[src/rtl/quad_snapshot_ctrl.sv]
// Sampling scheduler for a bank of quadrature encoder counters.
// On each tick it latches every channel at once and streams pos/delta beats, one channel per beat.
module quad_snapshot_ctrl #(
  parameter int CHANNELS = 4,
  parameter int PERIOD_W = 24
) (
  input  logic                     clk,
  input  logic                     resetn,
  input  logic [32*CHANNELS-1:0]   count_in,
  input  logic [PERIOD_W-1:0]      period,
  input  logic                     snap_req,
  input  logic                     out_ready,
  output logic                     out_valid,
  output logic [3:0]               out_chan,
  output logic [31:0]              out_pos,
  output logic [31:0]              out_delta,
  output logic                     out_last,
  output logic                     out_first,
  output logic                     overrun,
  input  logic                     overrun_clr
);

  localparam logic [3:0] LAST_CH = 4'(CHANNELS - 1);

  typedef enum logic {IDLE, SEND} state_t;

  state_t              state, state_nx;
  logic [PERIOD_W-1:0] cnt;
  logic                tick_t, tick, hs;
  logic                capture, drop, first;
  logic [3:0]          ch_nx;
  logic [31:0]         cin       [CHANNELS];
  logic [31:0]         cap_delta [CHANNELS];
  logic [31:0]         snap      [CHANNELS];
  logic [31:0]         delta     [CHANNELS];
  logic [31:0]         sel_pos, sel_delta;

  assign tick_t = (period != '0) && (cnt == '0);
  assign tick   = tick_t || snap_req;
  assign hs     = (state == SEND) && out_ready;

  // A zero period freezes the countdown so re-enabling resumes from where it stopped.
  always_ff @(posedge clk or negedge resetn) begin
    if (!resetn) begin
      cnt <= '0;
    end else if (period != '0) begin
      if (tick)
        cnt <= period - PERIOD_W'(1);
      else if (cnt != '0)
        cnt <= cnt - PERIOD_W'(1);
    end
  end

  always_comb begin
    state_nx = state;
    ch_nx    = out_chan;
    capture  = 1'b0;
    drop     = 1'b0;
    case (state)
      IDLE: begin
        if (tick) begin
          capture  = 1'b1;
          state_nx = SEND;
          ch_nx    = '0;
        end
      end
      SEND: begin
        if (hs && (out_chan == LAST_CH)) begin
          ch_nx = '0;
          if (tick)
            capture = 1'b1;
          else
            state_nx = IDLE;
        end else begin
          if (hs)
            ch_nx = out_chan + 4'd1;
          drop = tick;
        end
      end
      default: state_nx = IDLE;
    endcase
  end

  always_comb begin
    for (int k = 0; k < CHANNELS; k++) begin
      cin[k]       = count_in[32*k +: 32];
      cap_delta[k] = first ? 32'd0 : cin[k] - snap[k];
    end
  end

  // Output mux looks ahead to the next channel so every output leaves a flop.
  always_comb begin
    sel_pos   = '0;
    sel_delta = '0;
    for (int k = 0; k < CHANNELS; k++) begin
      if (ch_nx == 4'(k)) begin
        sel_pos   = capture ? cin[k]       : snap[k];
        sel_delta = capture ? cap_delta[k] : delta[k];
      end
    end
  end

  always_ff @(posedge clk or negedge resetn) begin
    if (!resetn) begin
      state <= IDLE;
      first <= 1'b1;
      for (int k = 0; k < CHANNELS; k++) begin
        snap[k]  <= '0;
        delta[k] <= '0;
      end
    end else begin
      state <= state_nx;
      if (capture) begin
        first <= 1'b0;
        for (int k = 0; k < CHANNELS; k++) begin
          snap[k]  <= cin[k];
          delta[k] <= cap_delta[k];
        end
      end
    end
  end

  always_ff @(posedge clk or negedge resetn) begin
    if (!resetn) begin
      out_valid <= 1'b0;
      out_chan  <= '0;
      out_pos   <= '0;
      out_delta <= '0;
      out_last  <= 1'b0;
      out_first <= 1'b1;
      overrun   <= 1'b0;
    end else begin
      out_valid <= (state_nx == SEND);
      out_chan  <= ch_nx;
      out_pos   <= sel_pos;
      out_delta <= sel_delta;
      out_last  <= (state_nx == SEND) && (ch_nx == LAST_CH);
      if (capture)
        out_first <= first;
      overrun   <= drop | (overrun & ~overrun_clr);
    end
  end

endmodule

[config.mk]
export PLATFORM = ihp-sg13g2
export DESIGN_NAME = quad_snapshot_ctrl
export DESIGN_NICKNAME = d
export VERILOG_FILES = /design/src/rtl/quad_snapshot_ctrl.sv
export SDC_FILE = /design/constraint.sdc
export NUM_CORES = 1
export LEC_CHECK = 0
export ABC_AREA = 1
export BUFFER_PORTS_ARGS = -buffer_cell sg13g2_buf_2
export CAP_MARGIN = 20
export CORE_ASPECT_RATIO = 1.25
export CORE_MARGIN = 20
export CORE_UTILIZATION = 30
export CTS_BUF_LIST = sg13g2_buf_4
export DETAILED_ROUTE_END_ITERATION = 7
export PLACE_DENSITY = 0.53
export RECOVER_POWER = 50
export SKIP_LAST_GASP = 1
export SYNTH_ARGS = -nofsm -noshare
export SYNTH_HDL_FRONTEND = slang
export SYNTH_SLANG_ARGS = --single-unit
[constraint.sdc]
create_clock -name clk -period 5.6 [get_ports clk]
set_input_delay 0 -clock clk [delete_from_list [all_inputs] [get_ports clk]]
set_output_delay 0 -clock clk [all_outputs]
set_load 0.05 [all_outputs]
Yosys cells after proc, flatten, opt, wreduce, memory -nomap -nowiden. Cells that the tools add are included.

Register bits after elaboration: 353. Bits in latches: 0. RAM bits: 0. ROM bits: 0. Input bits: 157. Memories kept: 0.

Add/sub/neg operators: 7. $mul: 0. Div/mod/pow operators: 0. Order comparisons: 0. Equality and inequality tests: 4. Shift operators: 0. Multiplexer cells: 33. Bitwise operators: 4. Reductions and logical operators: 11.

Operator list (count): 2-to-1 mux 32 bit (20); subtractor 32 bit (4); 2-to-1 mux 24 bit (2); nonzero test 24 bit (2); subtractor 24 x 1 -> 24 bit (second input constant) (2); zero test 24 bit (1); == test 4 x 2 -> 1 bit (second input constant) (3); 2-to-1 mux 4 bit (3); case mux 4 bit (2 select lines) (1); 2-to-1 mux 1 bit (5); adder 4 x 1 -> 4 bit (second input constant) (1); == test 4 x 1 -> 1 bit (second input constant) (1); logical AND 1 bit (4); zero test 4 bit (1); case mux 1 bit (2 select lines) (2); inverter 1 bit (2); AND reduction 2 bit (1); nonzero test 2 bit (1); bitwise AND 1 bit (1); logical OR 1 bit (1); bitwise OR 1 bit (1).

Longest topological paths before layout. Gate-level depths: netlist of run 1.

Depth after elaboration: 11. Depth in mapped cells: 37. Depth with buffers taken out: 37.

Worst setup path after synthesis of run 1. Ideal clock, no wire load.

Path kind: register -> register. Start point: register cnt[5]. End point: register cnt[23]. Library setup time: 0.122 ns. Arrival: 2.530 ns. Data required time: 5.478 ns. Slack: 2.947 ns. Stages on the path, launching flop included: 34. Path buffers: 0. Clock period less this slack: 2.653 ns. Cell sequence: dfrbpq_1 -> inv_1 -> nand4_1 -> nor4_1 -> nand4_1 -> nand2_2 -> nand2_1 -> o21ai_1 -> inv_1 -> nor2_2 -> nand2_2 -> nor2b_2 -> nand2_2 -> nor2_2 -> nand2_2 -> nor2_2 -> nand2_2 -> nor2_2 -> nand2_2 -> nor2_2 -> nand2_2 -> nor2_2 -> nand2_2 -> nor2_2 -> nand2_2 -> nor2_2 -> nand2_2 -> nor2b_2 -> nand2_2 -> nor2_2 -> nand2_2 -> nor2b_2 -> nor3_2 -> a21oi_2.

Longest elaborated chain between the ends: 5.

RTL lines: start, declared (line 28) `logic [PERIOD_W-1:0] cnt;`; start signal, assigned (line 48) `cnt <= period - PERIOD_W'(1);`; start signal, assigned (line 50) `cnt <= cnt - PERIOD_W'(1);`; branches (longest 5 deep; another with subtractor 24 x 1 -> 24 bit).

Several ways; the timed one is not identified. The select of a mux whose other input is x is not followed. A chain may end at the register's enable or synchronous reset.

Worst setup path in the final report of run 1.
Start point: register cnt[5]. End point: register cnt[21].

Same word-level chain as after synthesis.

==> impl_metrics.ini, run 1 <==
[global_routing]
grt_first_pass_wirelength_um = 136000
number_of_antenna_violations_at_the_first_check_in_global_routing = 1
grt_use_total_pct = 7.74
grt_util_metal2_pct = 16.6
grt_pass1_vias = 19595
grt_most_used_layer = Metal2
globalRouteOverflowTotal = 0
grt_max_degree = 17
gr_util_metal3_pct = 14.4
gr-usage-metal4_pct = 0.0469

[setup_path]
crit_fanout = 8
critical-path-max-stage-delay_ns = 0.39
worst_setup_path_type = flip-flop to flip-flop
critPathSlowestCell = dlygate4sd3_1
worst_setup_path_start_kind = flip-flop
crit_path_end_kind = flip-flop
worst_ep_required_time_ns = 5.96
cp.arrival_ns = 4.43
crit_path_frequent_cell = nand2_2

[clock_network]
clock_tree.htree_level_count = 4
clock-sinks = 353
clock_tree.buffer_depth = 3
cts_resized = 0
tritoncts.num_buffers = 79
cts_tree = done
insertion_delay_ns = 0.48
root_buffer = buf_4
clk_transition_reported_paths_ns = 0.05

[cells_and_area]
final-instance-count-excl-fill = 3316
post-route-util_pct = 36.1
areaGrowthSynthToFinish_pct = 18.5
n_fill_cell = 8024
num-nets-final = 3443
drive_above_1_share_pct = 8.96
n_antenna_cell = 0
multi_input_area_um2 = 16900
layout.area.seq_um2 = 17300

[timing]
drv_fanout = 1
timing.fmax_mhz = 246
finalSetupTns_ns = 0
timing.final.hold_violations = 0
final-max-slew-violation-count = 0
finClkSkew_ns = 0.0206
grt_setup_unrepaired = no
final_min_period_over_clock_period_pct = 72.7
post-route-min-period_ns = 4.07
report.final.setup_viol = 0
pin_slew_with_the_least_headroom_to_its_limit_ns = 0.480
slew_headroom_pct = 80.8

[yosys]
ys_ff_latch = 353
post-synth-top-count-cell = nand2_1
yosys_most_used_dff = dfrbpq_1
syn_inst = 2715
synth_compound_gate_area_share_pct = 14.0
post_synth_num_cell_types = 33
post-synth-top-area-cell = dfrbpq_1
yosys_warning_total = 1
post_synth_main_area_contributors = dfrbpq_1 47%, nand2_1 12%, nor2_1 7.1%
postSynthNetCount = 2872
avgSynthCellArea_um2 = 13.5
combinational_family_with_the_most_area_after_synthesis = simple AND/OR/NAND/NOR gates
yosysTopAreaCellShare_pct = 47.2
synthesis.area_um2 = 36700
synthTopCellsByCount = 620 x nand2_1, 357 x nor2_1, 353 x dfrbpq_1, 262 x inv_1, 233 x a21oi_1
synth.area.mux_share_pct = 0.148
yosys.area_share.simple_pct = 28.3
synth_xor_xnor_area_share_pct = 3.60
portion_of_the_post_synthesis_area_used_by_sequential_elements_pct = 47.2

[floorplanning]
initial_core_util_pct = 30.4
die_width_um = 353
fp.dieArea_um2 = 152000
nWellTaps = 0
site_rows = 102
ios = 229
core_um2 = 120000
die_h_um = 431

[routing]
viasPerCell = 5.66
drt-wirelength-per-cell_um = 27.6
postRouteWirelength_um = 91400
ant_nets = 0
routed-via-count = 18757
first_pass_iters = 5
route.detailed.drc = 0
detailedRoute.firstIterationViolations = 701

[place]
post-dp-hpwl_um = 73500
port-buffer-count = 228
place.detailed.instances = 3026
gp_congestion = 0.499

[worst_hold_path]
worstHoldPathType = input port to flip-flop

[power]
power_density_nw_per_um2 = 242
vdd_ir_drop_max_mv = 15.9
power.leakage_nw = 4980

[outcome]
violations_in_the_final_reports = max-fanout violations
status = complete, but fails checks

[job]
max_cap_viol_count = 0
state kept, by name (all words and copies together) (netlist names), 4 cells and up:
name,count
cnt,24
delta,128
out_chan,4
out_delta,32
out_pos,32
snap,128
routing by layer:
metal   part of all wire, %  routed length [um]
Metal4                  1.4                1240
Metal2                   48               43800
Metal3                   51               46400
Metal5                0.027                  25
final timing paths:
kind	startpoint	end	slack [ns]	depth (start not counted)
min in group asynchronous	resetn	delta[117]	0.19	2
max in group asynchronous	resetn	delta[34]	3.87	8
setup reg to reg	cnt[5]	cnt[21]	1.53	34
setup / recovery	cnt[5]	cnt[21]	1.53	34
hold reg to reg	delta[28]	delta[28]	0.29	2
hold / removal	count_in[57]	snap[89]	0.09	4
metrics by stage:
step	power, W	area [um^2]	setup slack (ns)	hold WS, ns
3_5_place_dp	0.00931	39300	2.10	0.186
6_report	0.0105	43500	1.53	0.0912
4_1_cts	0.0106	43600	1.58	0.0406
2_1_floorplan	0.00798	36700	2.95	0.0970
3_3_place_gp	0.00931	39300	2.18	0.180
5_1_grt	0.0112	43500	1.14	0.0147
critical path: cells and delay by family (launching register included):
kind	cells	cell delay [ns]
simple gates	26	2.43
buf+inv	6	1.24
compound gates	2	0.10
flops	1	0.18
what timing repair did:
item | CTS | global route
setup buffers | 0 | 0
endpoints found under the hold margin | 293 | 0
hold buffers | 179 | 0
cell usage in the layout (no fill, tap or decap), types with 77 or more instances in the layout:
master           n
a22oi_1         77
nand2b_1       123
inv_1          281
buf_2          155
o21ai_1        227
buf_1          275
nand3_1         77
a21oi_1        233
dlygate4sd3_1  179
dfrbpq_1       353
nand2_1        620
buf_4           81
nor2_1         357
logic make-up (layout without fill, tap and decap cells):
logic type / Yosys count / after routing
DFF: 353 / 353
buffers and inverters: 404 / 1005
AOI/OAI and AO/OA: 546 / 546
and+or+nand+nor: 1318 / 1318
xor gates and xnor gates: 91 / 91
muxes: 3 / 3
area by class of cell:
| cell class | instances | area share, % |
|---|---|---|
| clock buffer | 81 | 2.71 |
| clock inverter | 30 | 0.430 |
| inverter | 285 | 3.69 |
| multi-input combinational | 1958 | 38.8 |
| sequential | 353 | 39.8 |
| timing repair buffer | 609 | 14.6 |
where the power goes:
part	total, W	internal, W	switching [W]
logic	0.00399	0.00141	0.00258
registers	0.00531	0.00491	0.000400
clock network	0.00121	0.000552	0.000658
No activity file was read; power rests on OpenSTA's default activity.
==> inputs of run 2 (changes only) <==
Settings changed: PLACE_DENSITY 0.53 to 0.54.
Clock period 5.6 ns to 3.5 ns, I/O delays scaled along.
==> run 2 against run 1 <==
Against the previous run:
- sequential power rose by 60%
- hold slack got worse by 0.037 ns
- the flow still finishes with violations (max-fanout violations)
- routed wire length decreased by 0.60%
==> impl_metrics.ini, run 2 (synthesis results as in run 1) <==
[outcome]
status = complete, but fails checks
violations_in_the_final_reports = max-fanout violations

[timing]
final_min_period_over_clock_period_pct = 93.0
timing.final.hold_violations = 0
post-route-min-period_ns = 3.25
timing.fmax_mhz = 307
final-max-slew-violation-count = 0
grt_setup_unrepaired = yes
report.final.setup_viol = 0
drv_fanout = 1
finClkSkew_ns = 0.0233
pin_slew_with_the_least_headroom_to_its_limit_ns = 0.460
slew_headroom_pct = 81.7

[clock_network]
clk_transition_reported_paths_ns = 0.05
clock_tree.htree_level_count = 4
clock-sinks = 353
clock_tree.buffer_depth = 3
insertion_delay_ns = 0.47
tritoncts.num_buffers = 81
cts_tree = done
root_buffer = buf_4

[place]
post-dp-hpwl_um = 73400
placed_area_um2 = 39600
gp_congestion = 0.502
port-buffer-count = 228

[power]
power_frac_clock_pct = 11.6
switchingPower_w = 0.00579
power.leakage_nw = 4960
share_seq_of_total_power_pct = 50.3
combinationalPowerShare_pct = 38.1
power_density_nw_per_um2 = 386
vdd_ir_drop_max_mv = 13.3
internal_power_w = 0.0111
switching_share_pct = 34.3

[cells_and_area]
areaGrowthSynthToFinish_pct = 19.3
n_fill_cell = 8046
biggestRegsByFlops = delta: 128 flops, snap: 128 flops
final_common_cell = nand2_1
n_antenna_cell = 0
num-nets-final = 3472
drive_above_1_share_pct = 9.87
post-route-util_pct = 36.3
stdcell_area_um2 = 43800
highest_count_cells_in_the_layout_ignoring_fill_and_taps = 619 x nand2_1, 356 x nor2_1, 353 x dfrbpq_1

[routing]
viasPerCell = 5.58
first_pass_iters = 5
drt-wirelength-per-cell_um = 27.2
ant_nets = 0
postRouteWirelength_um = 90900
metal2_length_um = 43600
routed-via-count = 18649
route.detailed.drc = 0
dr_wl_metal4_um = 1750
metal3RoutedLength_um = 45500
detailedRoute.firstIterationViolations = 692

[setup_path]
reg2reg_slack_ns = 0.25
crit_path_frequent_cell = nand2_2
cp.arrival_ns = 3.59
worst_setup_path_start_kind = flip-flop
crit_fanout = 8
crit_path_end_kind = flip-flop
worst_setup_path_type = flip-flop to flip-flop
worst_ep_required_time_ns = 3.84
critPathSlowestCell = nand4_1
critical-path-max-stage-delay_ns = 0.19

[global_routing]
number_of_antenna_violations_at_the_first_check_in_global_routing = 1
grt_first_pass_wirelength_um = 134000
grt_max_degree = 17
grt_use_total_pct = 7.67
globalRouteOverflowTotal = 0
grt_pass1_vias = 19454

[floorplanning]
die_width_um = 353
ios = 229
fp.dieArea_um2 = 152000
site_rows = 102
initial_core_util_pct = 30.4
die_h_um = 431
core_um2 = 120000
nWellTaps = 0

[worst_hold_path]
worstHoldPathType = input port to flip-flop

[job]
max_cap_viol_count = 0
[run 2: final cells by class]
cell class	count	area (um^2)	share of cell area [%]
sequential	353	17300	39.5
clock buffer	81	1180	2.69
multi-input combinational	1958	16900	38.6
inverter	285	1600	3.67
clock inverter	31	218	0.498
timing repair buffer	636	6570	15.0
[run 2: path summary, 6_finish.rpt]
path	end	cells past startpoint	start
min reg2reg	delta[33]	2	delta[33]
max reg2reg	cnt[23]	34	cnt[4]
max	cnt[23]	34	cnt[4]
min in group asynchronous	out_delta[21]	3	resetn
max in group asynchronous	snap[60]	7	resetn
min	cnt[4]	6	snap_req
[run 2: power by group through the flow]
stage	clock network [W]	logic, W	registers [W]
3_3_place_gp	0	0.00639	0.00856
5_1_grt	0.00215	0.00728	0.00862
6_report	0.00195	0.00643	0.00849
3_5_place_dp	0	0.00640	0.00856
2_1_floorplan	0	0.00398	0.00880
4_1_cts	0.00198	0.00658	0.00850
[run 2: critical path, delay by kind of cell, from the launching register on]
family                 cells  cell delay (ns)
AO/OA/AOI/OAI              2             0.10
flip-flops                 1             0.18
buffers and inverters      3             0.25
AND/OR/NAND/NOR           29             2.63
[run 2: through the flow]
step	total power (W)	TNS, ns	hold slack, ns	setup WS, ns	cells
6_report	0.0169	0	0.0543	0.245	3344
5_1_grt	0.0181	-0.0692	0.00389	-0.0692	3344
2_1_floorplan	0.0128	0	0.0970	0.847	2715
3_5_place_dp	0.0150	0	0.184	0.297	3048
3_3_place_gp	0.0149	0	0.180	0.391	3048
4_1_cts	0.0171	0	0.0348	0.0481	3335
[run 2: layer usage]
| metal | track usage [%] | part of all wire (%) | vias up |
|---|---|---|---|
| Metal2 | 16.6 | 48 | 8227 |
| Metal3 | 14.1 | 50 | 212 |
| Metal1 | - | - | 10206 |
| Metal5 | 0 | 0.042 | - |
| Metal4 | 0.124 | 1.9 | 4 |
[run 2: repair_timing]
item                                   in CTS  in global routing
endpoints found under the hold margin     303                  0
gates resized for setup                     0                  5
setup endpoints to repair                   0                 11
hold buffers                              175                  0
setup buffers                               0                 10
